==> src/rtl/ldpc_mem_arb.sv <==
// LLR RAM arbiter: four requesters share one single-port RAM, fixed priority with starvation promotion.
// Optional conflict statistics counter enabled by defining LDPC_ARB_STAT_EN.
module ldpc_mem_arb #(
    parameter int AW         = 13,
    parameter int DW         = 48,
    parameter int STARVE_MAX = 8
) (
    input  logic          clk,
    input  logic          reset,
    input  logic          in_req,
    input  logic [AW-1:0] in_addr,
    input  logic [DW-1:0] in_wdata,
    output logic          in_gnt,
    input  logic          dwr_req,
    input  logic [AW-1:0] dwr_addr,
    input  logic [DW-1:0] dwr_wdata,
    output logic          dwr_gnt,
    input  logic          drd_req,
    input  logic [AW-1:0] drd_addr,
    output logic          drd_gnt,
    output logic          drd_vld,
    input  logic          ord_req,
    input  logic [AW-1:0] ord_addr,
    output logic          ord_gnt,
    output logic          ord_vld,
    output logic [DW-1:0] rd_data,
    output logic          mem_en,
    output logic          mem_we,
    output logic [AW-1:0] mem_addr,
    output logic [DW-1:0] mem_wdata,
    input  logic [DW-1:0] mem_rdata,
    output logic [15:0]   stat_conflict,
    input  logic          stat_clr
);

    typedef enum logic [1:0] {
        TAG_IDLE = 2'd0,
        TAG_DRD  = 2'd1,
        TAG_ORD  = 2'd2
    } rd_tag_t;

    localparam logic [3:0] STARVE_LIM = 4'(STARVE_MAX);

    logic [3:0] wait_dwr, wait_drd, wait_ord;
    logic       starve_dwr, starve_drd, starve_ord;
    rd_tag_t    tag_cmd, tag_ram;

    assign starve_dwr = dwr_req && (wait_dwr == STARVE_LIM);
    assign starve_drd = drd_req && (wait_drd == STARVE_LIM);
    assign starve_ord = ord_req && (wait_ord == STARVE_LIM);

    // The loader always wins; starved requesters beat non-starved ones, ties by base order.
    always_comb begin
        in_gnt  = 1'b0;
        dwr_gnt = 1'b0;
        drd_gnt = 1'b0;
        ord_gnt = 1'b0;
        if (!reset) begin
            if (in_req)          in_gnt  = 1'b1;
            else if (starve_dwr) dwr_gnt = 1'b1;
            else if (starve_drd) drd_gnt = 1'b1;
            else if (starve_ord) ord_gnt = 1'b1;
            else if (dwr_req)    dwr_gnt = 1'b1;
            else if (drd_req)    drd_gnt = 1'b1;
            else if (ord_req)    ord_gnt = 1'b1;
        end
    end

    function automatic logic [3:0] next_wait(input logic req, input logic gnt,
                                             input logic [3:0] cnt);
        if (gnt || !req)         return 4'd0;
        else if (cnt == STARVE_LIM) return cnt;
        else                     return cnt + 4'd1;
    endfunction

    always_ff @(posedge clk) begin
        if (reset) begin
            wait_dwr <= 4'd0;
            wait_drd <= 4'd0;
            wait_ord <= 4'd0;
        end else begin
            wait_dwr <= next_wait(dwr_req, dwr_gnt, wait_dwr);
            wait_drd <= next_wait(drd_req, drd_gnt, wait_drd);
            wait_ord <= next_wait(ord_req, ord_gnt, wait_ord);
        end
    end

    // Address and write data hold when idle; reads leave the write-data register untouched.
    always_ff @(posedge clk) begin
        if (reset) begin
            mem_en    <= 1'b0;
            mem_we    <= 1'b0;
            mem_addr  <= '0;
            mem_wdata <= '0;
            tag_cmd   <= TAG_IDLE;
        end else begin
            mem_en  <= in_gnt | dwr_gnt | drd_gnt | ord_gnt;
            mem_we  <= in_gnt | dwr_gnt;
            tag_cmd <= drd_gnt ? TAG_DRD : (ord_gnt ? TAG_ORD : TAG_IDLE);
            if (in_gnt) begin
                mem_addr  <= in_addr;
                mem_wdata <= in_wdata;
            end else if (dwr_gnt) begin
                mem_addr  <= dwr_addr;
                mem_wdata <= dwr_wdata;
            end else if (drd_gnt) begin
                mem_addr  <= drd_addr;
            end else if (ord_gnt) begin
                mem_addr  <= ord_addr;
            end
        end
    end

    // The tag follows the RAM's one-cycle latency, then qualifies the registered read data.
    always_ff @(posedge clk) begin
        if (reset) begin
            tag_ram <= TAG_IDLE;
            rd_data <= '0;
            drd_vld <= 1'b0;
            ord_vld <= 1'b0;
        end else begin
            tag_ram <= tag_cmd;
            rd_data <= mem_rdata;
            drd_vld <= (tag_ram == TAG_DRD);
            ord_vld <= (tag_ram == TAG_ORD);
        end
    end

`ifdef LDPC_ARB_STAT_EN
    logic [2:0] req_count;
    assign req_count = 3'(in_req) + 3'(dwr_req) + 3'(drd_req) + 3'(ord_req);

    always_ff @(posedge clk) begin
        if (reset || stat_clr)
            stat_conflict <= 16'd0;
        else if (req_count >= 3'd2 && stat_conflict != 16'hFFFF)
            stat_conflict <= stat_conflict + 16'd1;
    end
`else
    logic unused_stat_clr;
    assign unused_stat_clr = stat_clr;
    assign stat_conflict   = 16'd0;
`endif

endmodule

==> config.mk <==
export PLATFORM = ihp-sg13g2
export DESIGN_NAME = ldpc_mem_arb
export DESIGN_NICKNAME = d
export VERILOG_FILES = /design/src/rtl/ldpc_mem_arb.sv
export SDC_FILE = /design/constraint.sdc
export NUM_CORES = 1
export LEC_CHECK = 0
export BUFFER_PORTS_ARGS = -buffer_cell sg13g2_buf_4
export CAP_MARGIN = 15
export CORE_UTILIZATION = 44
export DETAILED_ROUTE_END_ITERATION = 10
export PLACE_DENSITY_LB_ADDON = 0.2
export SKIP_LAST_GASP = 1
export SLEW_MARGIN = 20
export SYNTH_ARGS = -nofsm -noshare
export SYNTH_HDL_FRONTEND = slang
export SYNTH_SLANG_ARGS = --single-unit
==> constraint.sdc <==
create_clock -name clk -period 1.15 [get_ports clk]
set_input_delay 0.0575 -clock clk [delete_from_list [all_inputs] [get_ports clk]]
set_output_delay 0.0575 -clock clk [all_outputs]
set_load 0.01 [all_outputs]
== Word level (Yosys, flattened, before mapping) ==
Cells that the tools add are included.
Cells by class
  add/sub/neg operators: 3
  equal/unequal tests: 5
  muxes and demuxes: 31
  reduce and logical (&&, ||, !) cells: 15
  bitwise logic cells: 3
Operators with widths (count)
  $mux W48: 2
  $mux W13: 4
  $mux W1: 24
  $add A4 B1 Y4 const B: 3
  $eq A4 B4 Y1 const B: 3
  $reduce_or A2 Y1: 4
  $reduce_bool A4 Y1: 1
  $logic_and A1 B1 Y1: 3
  $logic_not A1 Y1: 3
  $logic_or A1 B1 Y1: 3
  $or A1 B1 Y1: 3
  $eq A2 B1 Y1 const B: 1
  $eq A2 B2 Y1 const B: 1
  $mux W2: 1
  $reduce_bool A2 Y1: 1
Word-level totals
  output and inout port bits: 133
  word-level logic and storage cells: 70
  bits in registers: 129
  bits of input ports: 203

== Depth between registers and ports, before layout ==
Gate-level depths: netlist (run 1).
  depth in word-level cells: 12
  depth in mapped cells: 9
  gate-level depth less buffers: 5

== Least setup slack after synthesis (run 1) ==
No wires, ideal clock.
  path kind: register -> register
  from: reg wait_ord[1]
  to: reg mem_addr[10]
  period minus slack after synthesis: 1.156 ns
  arrival: 1.037 ns
  path slack: -0.006 ns
  setup time: 0.119 ns
  buffers on the path: 2
  stages on the path, launching flop included: 8
  cells stage by stage: dfrbpq_1 -> nand2b_1 -> or4_1 -> a221oi_1 -> buf_2 -> buf_2 -> a22oi_1 -> a21o_1
Between the ends
  word-level cells in the longest chain between the ends: 10
  elaborated cells between the ends (all ways): 21
  those cells by class: 1 x eq/ne; 18 x mux; 2 x reduce/logical
Ends and longest elaborated chain
  start: declaration: line 44  | logic [3:0] wait_dwr, wait_drd, wait_ord;
  start signal: assignment: line 84  | wait_ord <= next_wait(ord_req, ord_gnt, wait_ord);
  $eq A4 B4 Y1 (*): line 50  | assign starve_ord = ord_req && (wait_ord == STARVE_LIM);
  $logic_and A1 B1 Y1 (*): line 50
  $mux W1: line 62  | else if (starve_ord) ord_gnt = 1'b1;
  $mux W1: line 61  | else if (starve_drd) drd_gnt = 1'b1;
  $mux W1: line 60  | else if (starve_dwr) dwr_gnt = 1'b1;
  $mux W1: line 59  | if (in_req) in_gnt = 1'b1;
  $mux W1: line 58  | if (!reset) begin
  $mux W13: line 106  | end else if (drd_gnt) begin
  $mux W13: line 103  | end else if (dwr_gnt) begin
  $mux W13: line 100  | if (in_gnt) begin
  end signal: assignment: line 101  | mem_addr <= in_addr;
  end signal: assignment: line 104  | mem_addr <= dwr_addr;
  end signal: assignment: line 107  | mem_addr <= drd_addr;
  end: declaration: line 29  | output logic [AW-1:0] mem_addr,
Every way passes the cells marked *; elsewhere a longest branch is shown, timed or not.
A chain may end at the register's enable or synchronous reset.

== Worst setup path after layout (run 1) ==
  from: reg wait_dwr[3]
  to: reg tag_cmd[0]
Between the ends
  word-level cells in the longest chain between the ends: 6
Ends and longest elaborated chain
  start: declaration: line 44
  start signal: assignment: line 82  | wait_dwr <= next_wait(dwr_req, dwr_gnt, wait_dwr);
  $eq A4 B4 Y1: line 48  | assign starve_dwr = dwr_req && (wait_dwr == STARVE_LIM);
  $logic_and A1 B1 Y1: line 48
  $mux W1: line 60
  $mux W1: line 59
  $mux W1: line 58
  $mux W1: line 99  | tag_cmd <= drd_gnt ? TAG_DRD : (ord_gnt ? TAG_ORD : TAG_IDLE);
  end signal: assignment: line 99
  end: declaration: line 46  | rd_tag_t tag_cmd, tag_ram;
Every way passes these cells.

==> results.cfg, run 1 <==
[synth]
synthCells = 759
synth_seq_area_share_pct = 52.1
ys_seq_elements = 129
yosysTopAreaCellShare_pct = 52.1
ys.flop_type = dfrbpq_1
yosys-top-cells-count = dfrbpq_1, nor4_1, nor2_1, buf_1
avgSynthCellArea_um2 = 16.0
synth_cell_type_count = 29
yosysTopAreaCell = dfrbpq_1
syn_area_um2 = 12100
ys.warnings.count = 1
synth.area.top_cells = dfrbpq_1, nor4_1, nor2_1
synth_most_common_cell = dfrbpq_1

[final_layout]
final_util_pct = 88.2
areaGrowthSynthToFinish_pct = 95.8
num-fill-cells = 771
regArea_um2 = 6320
n_antenna_cell = 0
layout.nets = 1743
multi_input_area_um2 = 5310
final_layout_size_suffix_gt1_share_pct = 31.6

[sta]
skew_ns = 0.0144
fanout_violations = 1
finalMaxSlewViolations = 0
fin_ws_ns = -0.449
fmax_mhz = 625
worstMarginPinSlew_ns = 0.314
period_needed_ns = 1.60
fin_crit_sh_pct = 139
setup_tns_ns = -11.79
setup_viol = 72
rsz0062_at_grt = yes
hold_viol = 0
slew-limit-headroom_pct = 87.5

[clock_tree]
clkTransAtPathRegs_ns = 0.02
cts_buffer_depth = 3
clock-sinks = 129
cts_buffers = 49
htreeDepth = 5
clock_latency_ns = 0.37
cts_tree = done
cts_root_buf = buf_8

[die]
die_width_um = 201
nWellTaps = 0
initial_core_util_pct = 45.0
ios = 336
row_count = 43
core_area_um2 = 26900
die_h_um = 201
dieArea_um2 = 40400

[setup_path]
critPathBufInv = 10
crit_arrival_ns = 1.84
timing_worst_setup_path_type = reg -> reg
cpPeakStageDelay_ns = 0.18
crit_path_cell_trace = nor2b_2, buf_2, a21oi_2, o21ai_1, buf_1, buf_1, buf_1, buf_1, buf_1, buf_1, buf_1, buf_1, buf_1, nand2_1
path_max_fanout = 3
cp_common_cell = buf_1
cp_top_family = buffers and inverters
cp_num_cells = 14
rr_worst_depth = 14
critPathCaptureType = flip-flop
crit_slowest_cell = dfrbpq_1
crit_path_start_kind = flip-flop
crit_required_ns = 1.39

[power]
intPower_w = 0.0116
clkPwrFrac_pct = 41.1
power_w = 0.0143
power_density_nw_per_um2 = 602
seqPwrFrac_pct = 45.2
peakVddDrop_uv = 21600
p_sw_share_pct = 18.5
combPwrFrac_pct = 13.7
p_leak_nw = 497
switchingPower_w = 0.00265

[routing]
post_drt_via_cell_ratio = 5.73
wl_um = 47400
drt-pass1-iter-count = 5
wl_per_cell_um = 30.8
drc = 0
ant_nets = 0
drt-metal2-wl_um = 24400
dr.first_iter.drc_count = 711
wl_metal4_um = 3350
wl_metal3_um = 19600
vias = 8821

[global_routing]
grt_pass1_wl_um = 67200
grt_overflow = 0
grt_pass1_vias = 8710
grt.total_usage_pct = 15.0
antenna_found_initial = 0
grt_max_degree = 17

[placement]
placement.io_buffers = 318
dp_slack_ns = -0.139
place.gp.congestion = 0.567
place_hpwl_um = 29700

[outcome]
status = finished with violations
violations = fanout limit, setup timing

[worst_hold_path]
whs_path_depth = 3
hp-class = in -> reg

[flow_run]
cap_violations = 0
==> placed cells by master (no fill, tap or decap), types with 3 or more instances in the layout <==
| cell | instances |
|---|---|
| nor2_1 | 86 |
| nor3_2 | 4 |
| xor2_1 | 4 |
| a21o_1 | 13 |
| a21oi_1 | 33 |
| xnor2_1 | 5 |
| a22oi_1 | 12 |
| dlygate4sd3_1 | 166 |
| tielo | 16 |
| buf_1 | 127 |
| buf_8 | 65 |
| nor4_1 | 104 |
| buf_2 | 33 |
| a221oi_1 | 3 |
| or2_1 | 49 |
| or3_1 | 12 |
| tiehi | 129 |
| buf_4 | 322 |
| inv_1 | 10 |
| and2_1 | 4 |
| nand2_1 | 22 |
| buf_16 | 19 |
| nor2b_1 | 51 |
| nor4_2 | 18 |
| nor3_1 | 17 |
| dfrbpq_1 | 129 |
| o21ai_1 | 35 |
| a21oi_2 | 19 |
| nand3_1 | 19 |
==> worst paths after layout <==
check	from	endpoint	slack [ns]
max reg2reg	wait_dwr[3]$_SDFFE_PP0N_	tag_cmd[0]$_SDFF_PP0_	-0.45
min	dwr_wdata[11]	mem_wdata[11]$_SDFFE_PP0P_	0.007
max	wait_dwr[3]$_SDFFE_PP0N_	tag_cmd[0]$_SDFF_PP0_	-0.45
min reg2reg	tag_ram[1]$_SDFF_PP0_	drd_vld$_SDFF_PP0_	0.25
==> worst register-to-register path: stages, from the launching register on <==
cell and delay (ns):
dfrbpq_1 0.18, nor2b_2 0.13, buf_2 0.10, a21oi_2 0.06, o21ai_1 0.14, buf_1 0.11
buf_1 0.08, buf_1 0.08, buf_1 0.08, buf_1 0.08, buf_1 0.08, buf_1 0.09
buf_1 0.10, buf_1 0.11, nand2_1 0.05
==> metrics by stage <==
step	std cells	instance area (um^2)	hold WS [ns]
after floorplan	902	13200	0.148
after global placement	1280	18500	0.210
after detailed placement	1280	18500	0.212
after CTS	1529	23400	0.00108
after global routing	1539	23700	0.00889
final	1539	23700	0.00703
==> state kept, by name (all words and copies together), names as in the netlist <==
name	count
mem_wdata	48
rd_data	48
mem_addr	13
wait_drd	4
wait_dwr	4
wait_ord	4
tag_cmd	2
tag_ram	2
drd_vld	1
mem_en	1
mem_we	1
ord_vld	1
==> per-layer routing <==
layer | part of all wire [%] | global-route usage, %
Metal5 | 0.017 | 0
Metal2 | 52 | 38.3
Metal3 | 41 | 21.6
Metal4 | 7.1 | 1.99
==> final cells by class <==
cell class	count	area share, %
multi-input combinational	523	22.4
sequential	129	26.6
tie	145	4.43
clock inverter	1	0.0229
inverter	9	0.206
timing repair buffer	683	40.0
clock buffer	49	6.34
==> kinds of logic (layout without fill, tap and decap cells) <==
| kind of cell | count (synthesis) | after routing | synth area share, % |
|---|---|---|---|
| AOI/OAI and AO/OA | 115 | 115 | 9.31 |
| xor gates and xnor gates | 9 | 9 | 1.08 |
| and+or+nand+nor | 399 | 399 | 30.6 |
| DFF | 129 | 129 | 52.1 |
| buffers and inverters | 105 | 742 | 6.72 |
| other | 2 | 145 | 0.120 |
==> repair_timing <==
action	4_1_cts	5_1_grt
hold buffers	161	5
gates resized for setup	60	29
setup endpoints to repair	68	79
hold endpoints to repair	113	5
pin swaps	16	41
setup buffers	49	11
==> power by group through the flow <==
| stage | registers (W) | logic [W] | clock network, W |
|---|---|---|---|
| after detailed placement | 0.00649 | 0.00143 | 0 |
| after CTS | 0.00645 | 0.00182 | 0.00585 |
| after global placement | 0.00648 | 0.00141 | 0 |
| after global routing | 0.00647 | 0.00207 | 0.00612 |
| after floorplan | 0.00652 | 0.000494 | 0 |
| final | 0.00646 | 0.00196 | 0.00587 |
No activity file was read; power rests on OpenSTA's default activity.
==> run 2: changes to the inputs <==
--- a/config.mk
+++ b/config.mk
@@ -7,6 +7,7 @@
 export LEC_CHECK = 0
 export BUFFER_PORTS_ARGS = -buffer_cell sg13g2_buf_4
 export CAP_MARGIN = 15
+export CORE_MARGIN = 25
 export CORE_UTILIZATION = 44
 export DETAILED_ROUTE_END_ITERATION = 10
 export PLACE_DENSITY_LB_ADDON = 0.2
==> run 2 against run 1 <==
  * The flow still finishes with violations (fanout limit, setup timing)
  * Design area grew 3.6%
  * Critical path depth shrank 5
  * Fmax grew 0.90%
  * Clock skew shrank 0.0033 ns
  * Largest cell class unchanged
  * Largest power group unchanged
  * Highest routed layer unchanged
==> results.cfg, run 2 (synthesis results as in run 1) <==
[outcome]
status = finished with violations
violations = fanout limit, setup timing

[sta]
setup_viol = 76
setup_tns_ns = -16.25
skew_ns = 0.0110
finalMaxSlewViolations = 0
slew-limit-headroom_pct = 88.4
fanout_violations = 1
worstMarginPinSlew_ns = 0.292
hold_viol = 0
rsz0062_at_grt = yes
fin_hold_ws_ns = 0.00546
fin_crit_sh_pct = 138
period_needed_ns = 1.59
fmax_mhz = 631
fin_ws_ns = -0.435

[power]
p_leak_nw = 476
combPwrFrac_pct = 14.5
peakVddDrop_uv = 24000
seqPwrFrac_pct = 44.1
intPower_w = 0.0117
p_sw_share_pct = 20.4
switchingPower_w = 0.00300
power_density_nw_per_um2 = 597
clkPwrFrac_pct = 41.4

[die]
initial_core_util_pct = 45.2
dieArea_um2 = 46600
nWellTaps = 0
ios = 336
die_width_um = 216
die_h_um = 216
row_count = 43
core_area_um2 = 26800

[final_layout]
areaGrowthSynthToFinish_pct = 103
reg_top3 = mem_wdata: 48 flops, rd_data: 48 flops, mem_addr: 13 flops
layout_common_cells = buf_4, dlygate4sd3_1, dfrbpq_1, tiehi, buf_1
mostFrequentLayoutCell = buf_4
layout.nets = 1740
final_layout_size_suffix_gt1_share_pct = 35.2
instances_no_fill = 1537

[clock_tree]
htreeDepth = 5
cts_tree = done
clock_latency_ns = 0.38
clock-sinks = 129
cts_buffers = 49
clkTransAtPathRegs_ns = 0.03
cts_root_buf = buf_8
cts_buffer_depth = 3

[global_routing]
grt_pass1_vias = 8927
grt_max_degree = 17
grt_pass1_wl_um = 73100
grt_overflow = 0
grt.total_usage_pct = 14.5
antenna_found_initial = 0

[setup_path]
reg2reg_slack_ns = -0.37
crit_arrival_ns = 1.53
crit_required_ns = 1.09
crit_path_start_kind = flip-flop
critPathCaptureType = primary output
timing_worst_setup_path_type = reg -> out
path_max_fanout = 2

[routing]
post_drt_via_cell_ratio = 6.42
drt-pass1-iter-count = 5
vias = 9865
drc = 0
ant_nets = 0
dr.first_iter.drc_count = 1030
wl_um = 60900
wl_per_cell_um = 39.6

[placement]
place.gp.congestion = 0.592
placed_cells_incl_taps = 1280
placement.io_buffers = 318
place_hpwl_um = 32800

[flow_run]
cap_violations = 0

[worst_hold_path]
hp-class = in -> reg
==> run 2: cell types whose count changed in the layout (fill, tap and decap cells not counted), sizes merged <==
| cell | before | now |
|---|---|---|
| buf | 566 | 561 |
| dlygate4sd3 | 166 | 168 |
| antennanp | 0 | 1 |
==> run 2: final timing paths <==
path,to,cells after the start,start
setup reg to reg,mem_addr[5]$_SDFFE_PP0P_,11,wait_ord[1]$_SDFFE_PP0N_
hold reg to reg,tag_ram[0]$_SDFF_PP0_,1,tag_cmd[0]$_SDFF_PP0_
hold / removal,mem_wdata[9]$_SDFFE_PP0P_,3,dwr_wdata[9]
setup / recovery,ord_gnt,9,wait_ord[1]$_SDFFE_PP0N_
==> run 2: repair_timing <==
action | in CTS | in global routing
setup endpoints to repair | 73 | 78
resized for setup | 28 | 134
setup buffers | 49 | 25
pin swaps | 43 | 55
endpoints found under the hold margin | 113 | 1
hold buffers | 167 | 1
==> run 2: metal layers <==
layer	global-route usage [%]	wire [um]	share of wire (%)	vias to the layer above
Metal5	0	93	0.15	-
Metal1	-	-	-	4194
Metal4	2.23	7450	12	27
Metal3	20.3	23800	39	827
Metal2	37.6	29500	49	4817
==> run 2: power groups by stage <==
stage               registers (W)  logic (W)  clock network (W)
floorplan                 0.00652   0.000494                  0
global placement          0.00648    0.00142                  0
detailed placement        0.00649    0.00145                  0
CTS                       0.00645    0.00185            0.00584
global route              0.00648    0.00223            0.00626
finish                    0.00647    0.00213            0.00608
==> run 2: through the flow <==
| stage | worst slack (ns) | util (%) | power (W) | cell area (um^2) |
|---|---|---|---|---|
| 2_1_floorplan | 0.000543 | - | 0.00701 | 13200 |
| 3_3_place_gp | -0.110 | 68.9 | 0.00790 | 18500 |
| 3_5_place_dp | -0.261 | 69.0 | 0.00793 | 18500 |
| 4_1_cts | -0.391 | 86.8 | 0.0141 | 23300 |
| 5_1_grt | -0.474 | 91.6 | 0.0150 | 24600 |
| 6_report | -0.435 | 91.6 | 0.0147 | 24600 |
==> run 2: worst max-delay path, cell delays in order (launching register included) <==
cell and delay (ns):
dfrbpq_1 0.17, nand2b_1 0.10, or4_1 0.19, buf_2 0.09
a221oi_1 0.15, buf_2 0.13, buf_8 0.08, buf_16 0.06
and2_1 0.10, buf_8 0.08
==> run 2: final cells by class <==
| type | instances | area, um^2 |
|---|---|---|
| fillers | 604 | 2250 |
| tie cells | 145 | 1050 |
| inverters | 9 | 49.0 |
| flip-flops and latches | 129 | 6320 |
| diodes | 1 | 5.44 |
| repair buffers | 680 | 9930 |
| clock inverters | 1 | 5.44 |
| clock buffers | 49 | 1500 |
| multi-input cells | 523 | 5720 |
==> run 3: changes to the inputs <==
--- a/config.mk
+++ b/config.mk
@@ -5,11 +5,12 @@
 export SDC_FILE = /design/constraint.sdc
 export NUM_CORES = 1
 export LEC_CHECK = 0
-export BUFFER_PORTS_ARGS = -buffer_cell sg13g2_buf_4
+export ABC_AREA = 1
 export CAP_MARGIN = 15
 export CORE_MARGIN = 25
-export CORE_UTILIZATION = 44
+export CORE_UTILIZATION = 55
 export DETAILED_ROUTE_END_ITERATION = 10
+export DONT_BUFFER_PORTS = 1
 export PLACE_DENSITY_LB_ADDON = 0.2
 export SKIP_LAST_GASP = 1
 export SLEW_MARGIN = 20
==> run 3 against run 2 <==
  * The flow finishes with violations (hold timing, fanout limit, setup timing)
  * Design area shrank 25%
  * Sequential share of layout area rose by 8.6 points
  * Non-clock buffer count decreased by 322
  * Critical path depth increased by 6
  * Fmax rose by 9.5%
  * Synthesized cell count down 13%
==> results.cfg, run 3 <==
[synth]
yosysTopAreaCellShare_pct = 57.4
ys_seq_elements = 129
synth.area.top_cells = dfrbpq_1, nor2b_1, a21oi_1
ys.warnings.count = 1
synth_cell_type_count = 25
syn_area_um2 = 11000
synth_most_common_cell = dfrbpq_1
synthCells = 658
ys.flop_type = dfrbpq_1
yosys-top-cells-count = dfrbpq_1, nor2b_1, a21oi_1, nand2_1, o21ai_1
avgSynthCellArea_um2 = 16.7
synth_seq_area_share_pct = 57.4
yosysTopAreaCell = dfrbpq_1

[routing]
vias = 7146
drc = 0
wl_per_cell_um = 38.5
dr.first_iter.drc_count = 796
wl_um = 44300
post_drt_via_cell_ratio = 6.22
drt-pass1-iter-count = 5
ant_nets = 0

[clock_tree]
htreeDepth = 5
cts_buffer_depth = 3
clkTransAtPathRegs_ns = 0.02
cts_tree = done
clock_latency_ns = 0.36
clock-sinks = 129
cts_root_buf = buf_8
cts_buffers = 49

[global_routing]
grt.total_usage_pct = 13.5
grt_max_degree = 38
grt_pass1_wl_um = 52800
grt_pass1_vias = 6161
antenna_found_initial = 0
grt_overflow = 0

[worst_hold_path]
hp-class = in -> reg
whs_path_depth = 5
hold-path-endpoint = mem_addr[8]$_SDFFE_PP0P_
holdCritStartpoint = in_addr[8]

[sta]
fin_hold_ws_ns = -0.00372
fin_crit_sh_pct = 126
slew-limit-headroom_pct = 90.6
finalMaxSlewViolations = 0
setup_viol = 77
fin_ws_ns = -0.298
skew_ns = 0.00805
fanout_violations = 1
setup_tns_ns = -10.24
rsz0062_at_grt = yes
period_needed_ns = 1.45
hold_viol = 1
worstMarginPinSlew_ns = 0.236
fmax_mhz = 691

[final_layout]
num-fill-cells = 391
final_layout_size_suffix_gt1_share_pct = 15.9
reg_top3 = mem_wdata: 48 flops, rd_data: 48 flops, mem_addr: 13 flops
areaGrowthSynthToFinish_pct = 67.5
n_antenna_cell = 0
mostFrequentLayoutCell = dlygate4sd3_1
final_util_pct = 93.8
layout.nets = 1351
layout_common_cells = dlygate4sd3_1, tiehi, dfrbpq_1
design_area_um2 = 18400

[flow_run]
cap_violations = 0

[die]
initial_core_util_pct = 56.0
core_area_um2 = 19700
die_h_um = 191
dieArea_um2 = 36700
ios = 336
nWellTaps = 0
die_width_um = 191
row_count = 37

[setup_path]
reg2reg_slack_ns = -0.30
worstReg2RegEnd = wait_dwr[1]$_SDFFE_PP0N_
rr_worst_depth = 15
critPathBufInv = 13
worst_r2r_startpoint = wait_dwr[1]$_SDFFE_PP0N_
crit_slowest_cell = dfrbpq_1
cpPeakStageDelay_ns = 0.20
crit_path_start_kind = flip-flop
timing_worst_setup_path_type = reg -> reg
cp_common_cell = buf_1
crit_path_cell_trace = nor2_2, buf_1, buf_1, buf_1, buf_1, buf_1, buf_1, buf_1, buf_1, buf_1, buf_1, buf_1, buf_1, buf_1, nor3_1
crit_arrival_ns = 1.66
critPathCaptureType = flip-flop
path_max_fanout = 2
cp_top_family = buffers and inverters
crit_required_ns = 1.36

[power]
peakVddDrop_uv = 9920
p_leak_nw = 320
power_density_nw_per_um2 = 768

[placement]
place_hpwl_um = 23700
place.gp.congestion = 0.649
placement.io_buffers = 0
placed_cell_area_um2 = 12500

[outcome]
status = finished with violations
violations = hold timing, fanout limit, setup timing
run 3: worst reg2reg max path: cells and delay by family (launching register included):
family                 cells  stage delay (ns)
AND/OR/NAND/NOR            2             0.19
flip-flops                 1             0.20
buffers and inverters     13             0.89
run 3: per-stage QoR:
step / total power, W / worst slack [ns] / std cells
after floorplan: 0.00712 / -0.0339 / 801
after global placement: 0.00734 / -0.104 / 840
after detailed placement: 0.00737 / -0.223 / 841
after CTS: 0.0136 / -0.117 / 1089
after global routing: 0.0145 / -0.389 / 1148
final: 0.0142 / -0.298 / 1148
run 3: cells by family after synthesis:
family,synth area share [%]
buffers and inverters,5.50
other,0.132
AND/OR/NAND/NOR,23.3
flip-flops,57.4
AO/OA/AOI/OAI,13.3
XOR/XNOR,0.396
run 3: how the worst max path moves through the flow:
stage	cells past startpoint	from	slack (ns)	to
detailed placement	12	wait_drd[3]$_SDFFE_PP0N_	-0.22	mem_wdata[36]$_SDFFE_PP0P_
global placement	13	wait_drd[3]$_SDFFE_PP0N_	-0.10	mem_addr[2]$_SDFFE_PP0P_
finish	15	wait_dwr[1]$_SDFFE_PP0N_	-0.30	wait_dwr[1]$_SDFFE_PP0N_
global route	15	wait_dwr[1]$_SDFFE_PP0N_	-0.39	wait_dwr[1]$_SDFFE_PP0N_
floorplan	14	wait_drd[1]$_SDFFE_PP0N_	-0.03	mem_addr[11]$_SDFFE_PP0P_
CTS	8	wait_ord[3]$_SDFFE_PP0N_	-0.12	dwr_gnt
run 3: power breakdown:
part           switching (W)  total, W  internal [W]
combinational       0.000656   0.00156      0.000906
sequential          0.000225   0.00663       0.00640
clock                0.00184   0.00597       0.00413
run 3: layer usage:
layer   share of wire (%)  vias to the layer above  wire length, um  track usage (%)
Metal1                  -                     3087                -                -
Metal2                 52                     3521            22800             36.5
Metal3                 38                      534            16700             18.2
Metal4                 11                        4             4740             1.63
Metal5              0.034                        -               15                0
run 3: area by class of cell:
| class | instances | area (um^2) | share of cell area [%] |
|---|---|---|---|
| clock buffers | 50 | 1510 | 8.20 |
| flip-flops and latches | 129 | 6320 | 34.3 |
| inverters | 18 | 107 | 0.580 |
| multi-input cells | 447 | 4200 | 22.8 |
| repair buffers | 358 | 5240 | 28.4 |
| clock inverters | 1 | 5.44 | 0.0295 |
| tie cells | 145 | 1050 | 5.71 |
run 3: timing repair:
item                                   4_1_cts  5_1_grt
endpoints found under the hold margin      125       11
gates resized for setup                     20       85
setup buffers                               16       45
setup endpoints to repair                   69       73
hold buffers                               182       16
pin swaps                                   10       31
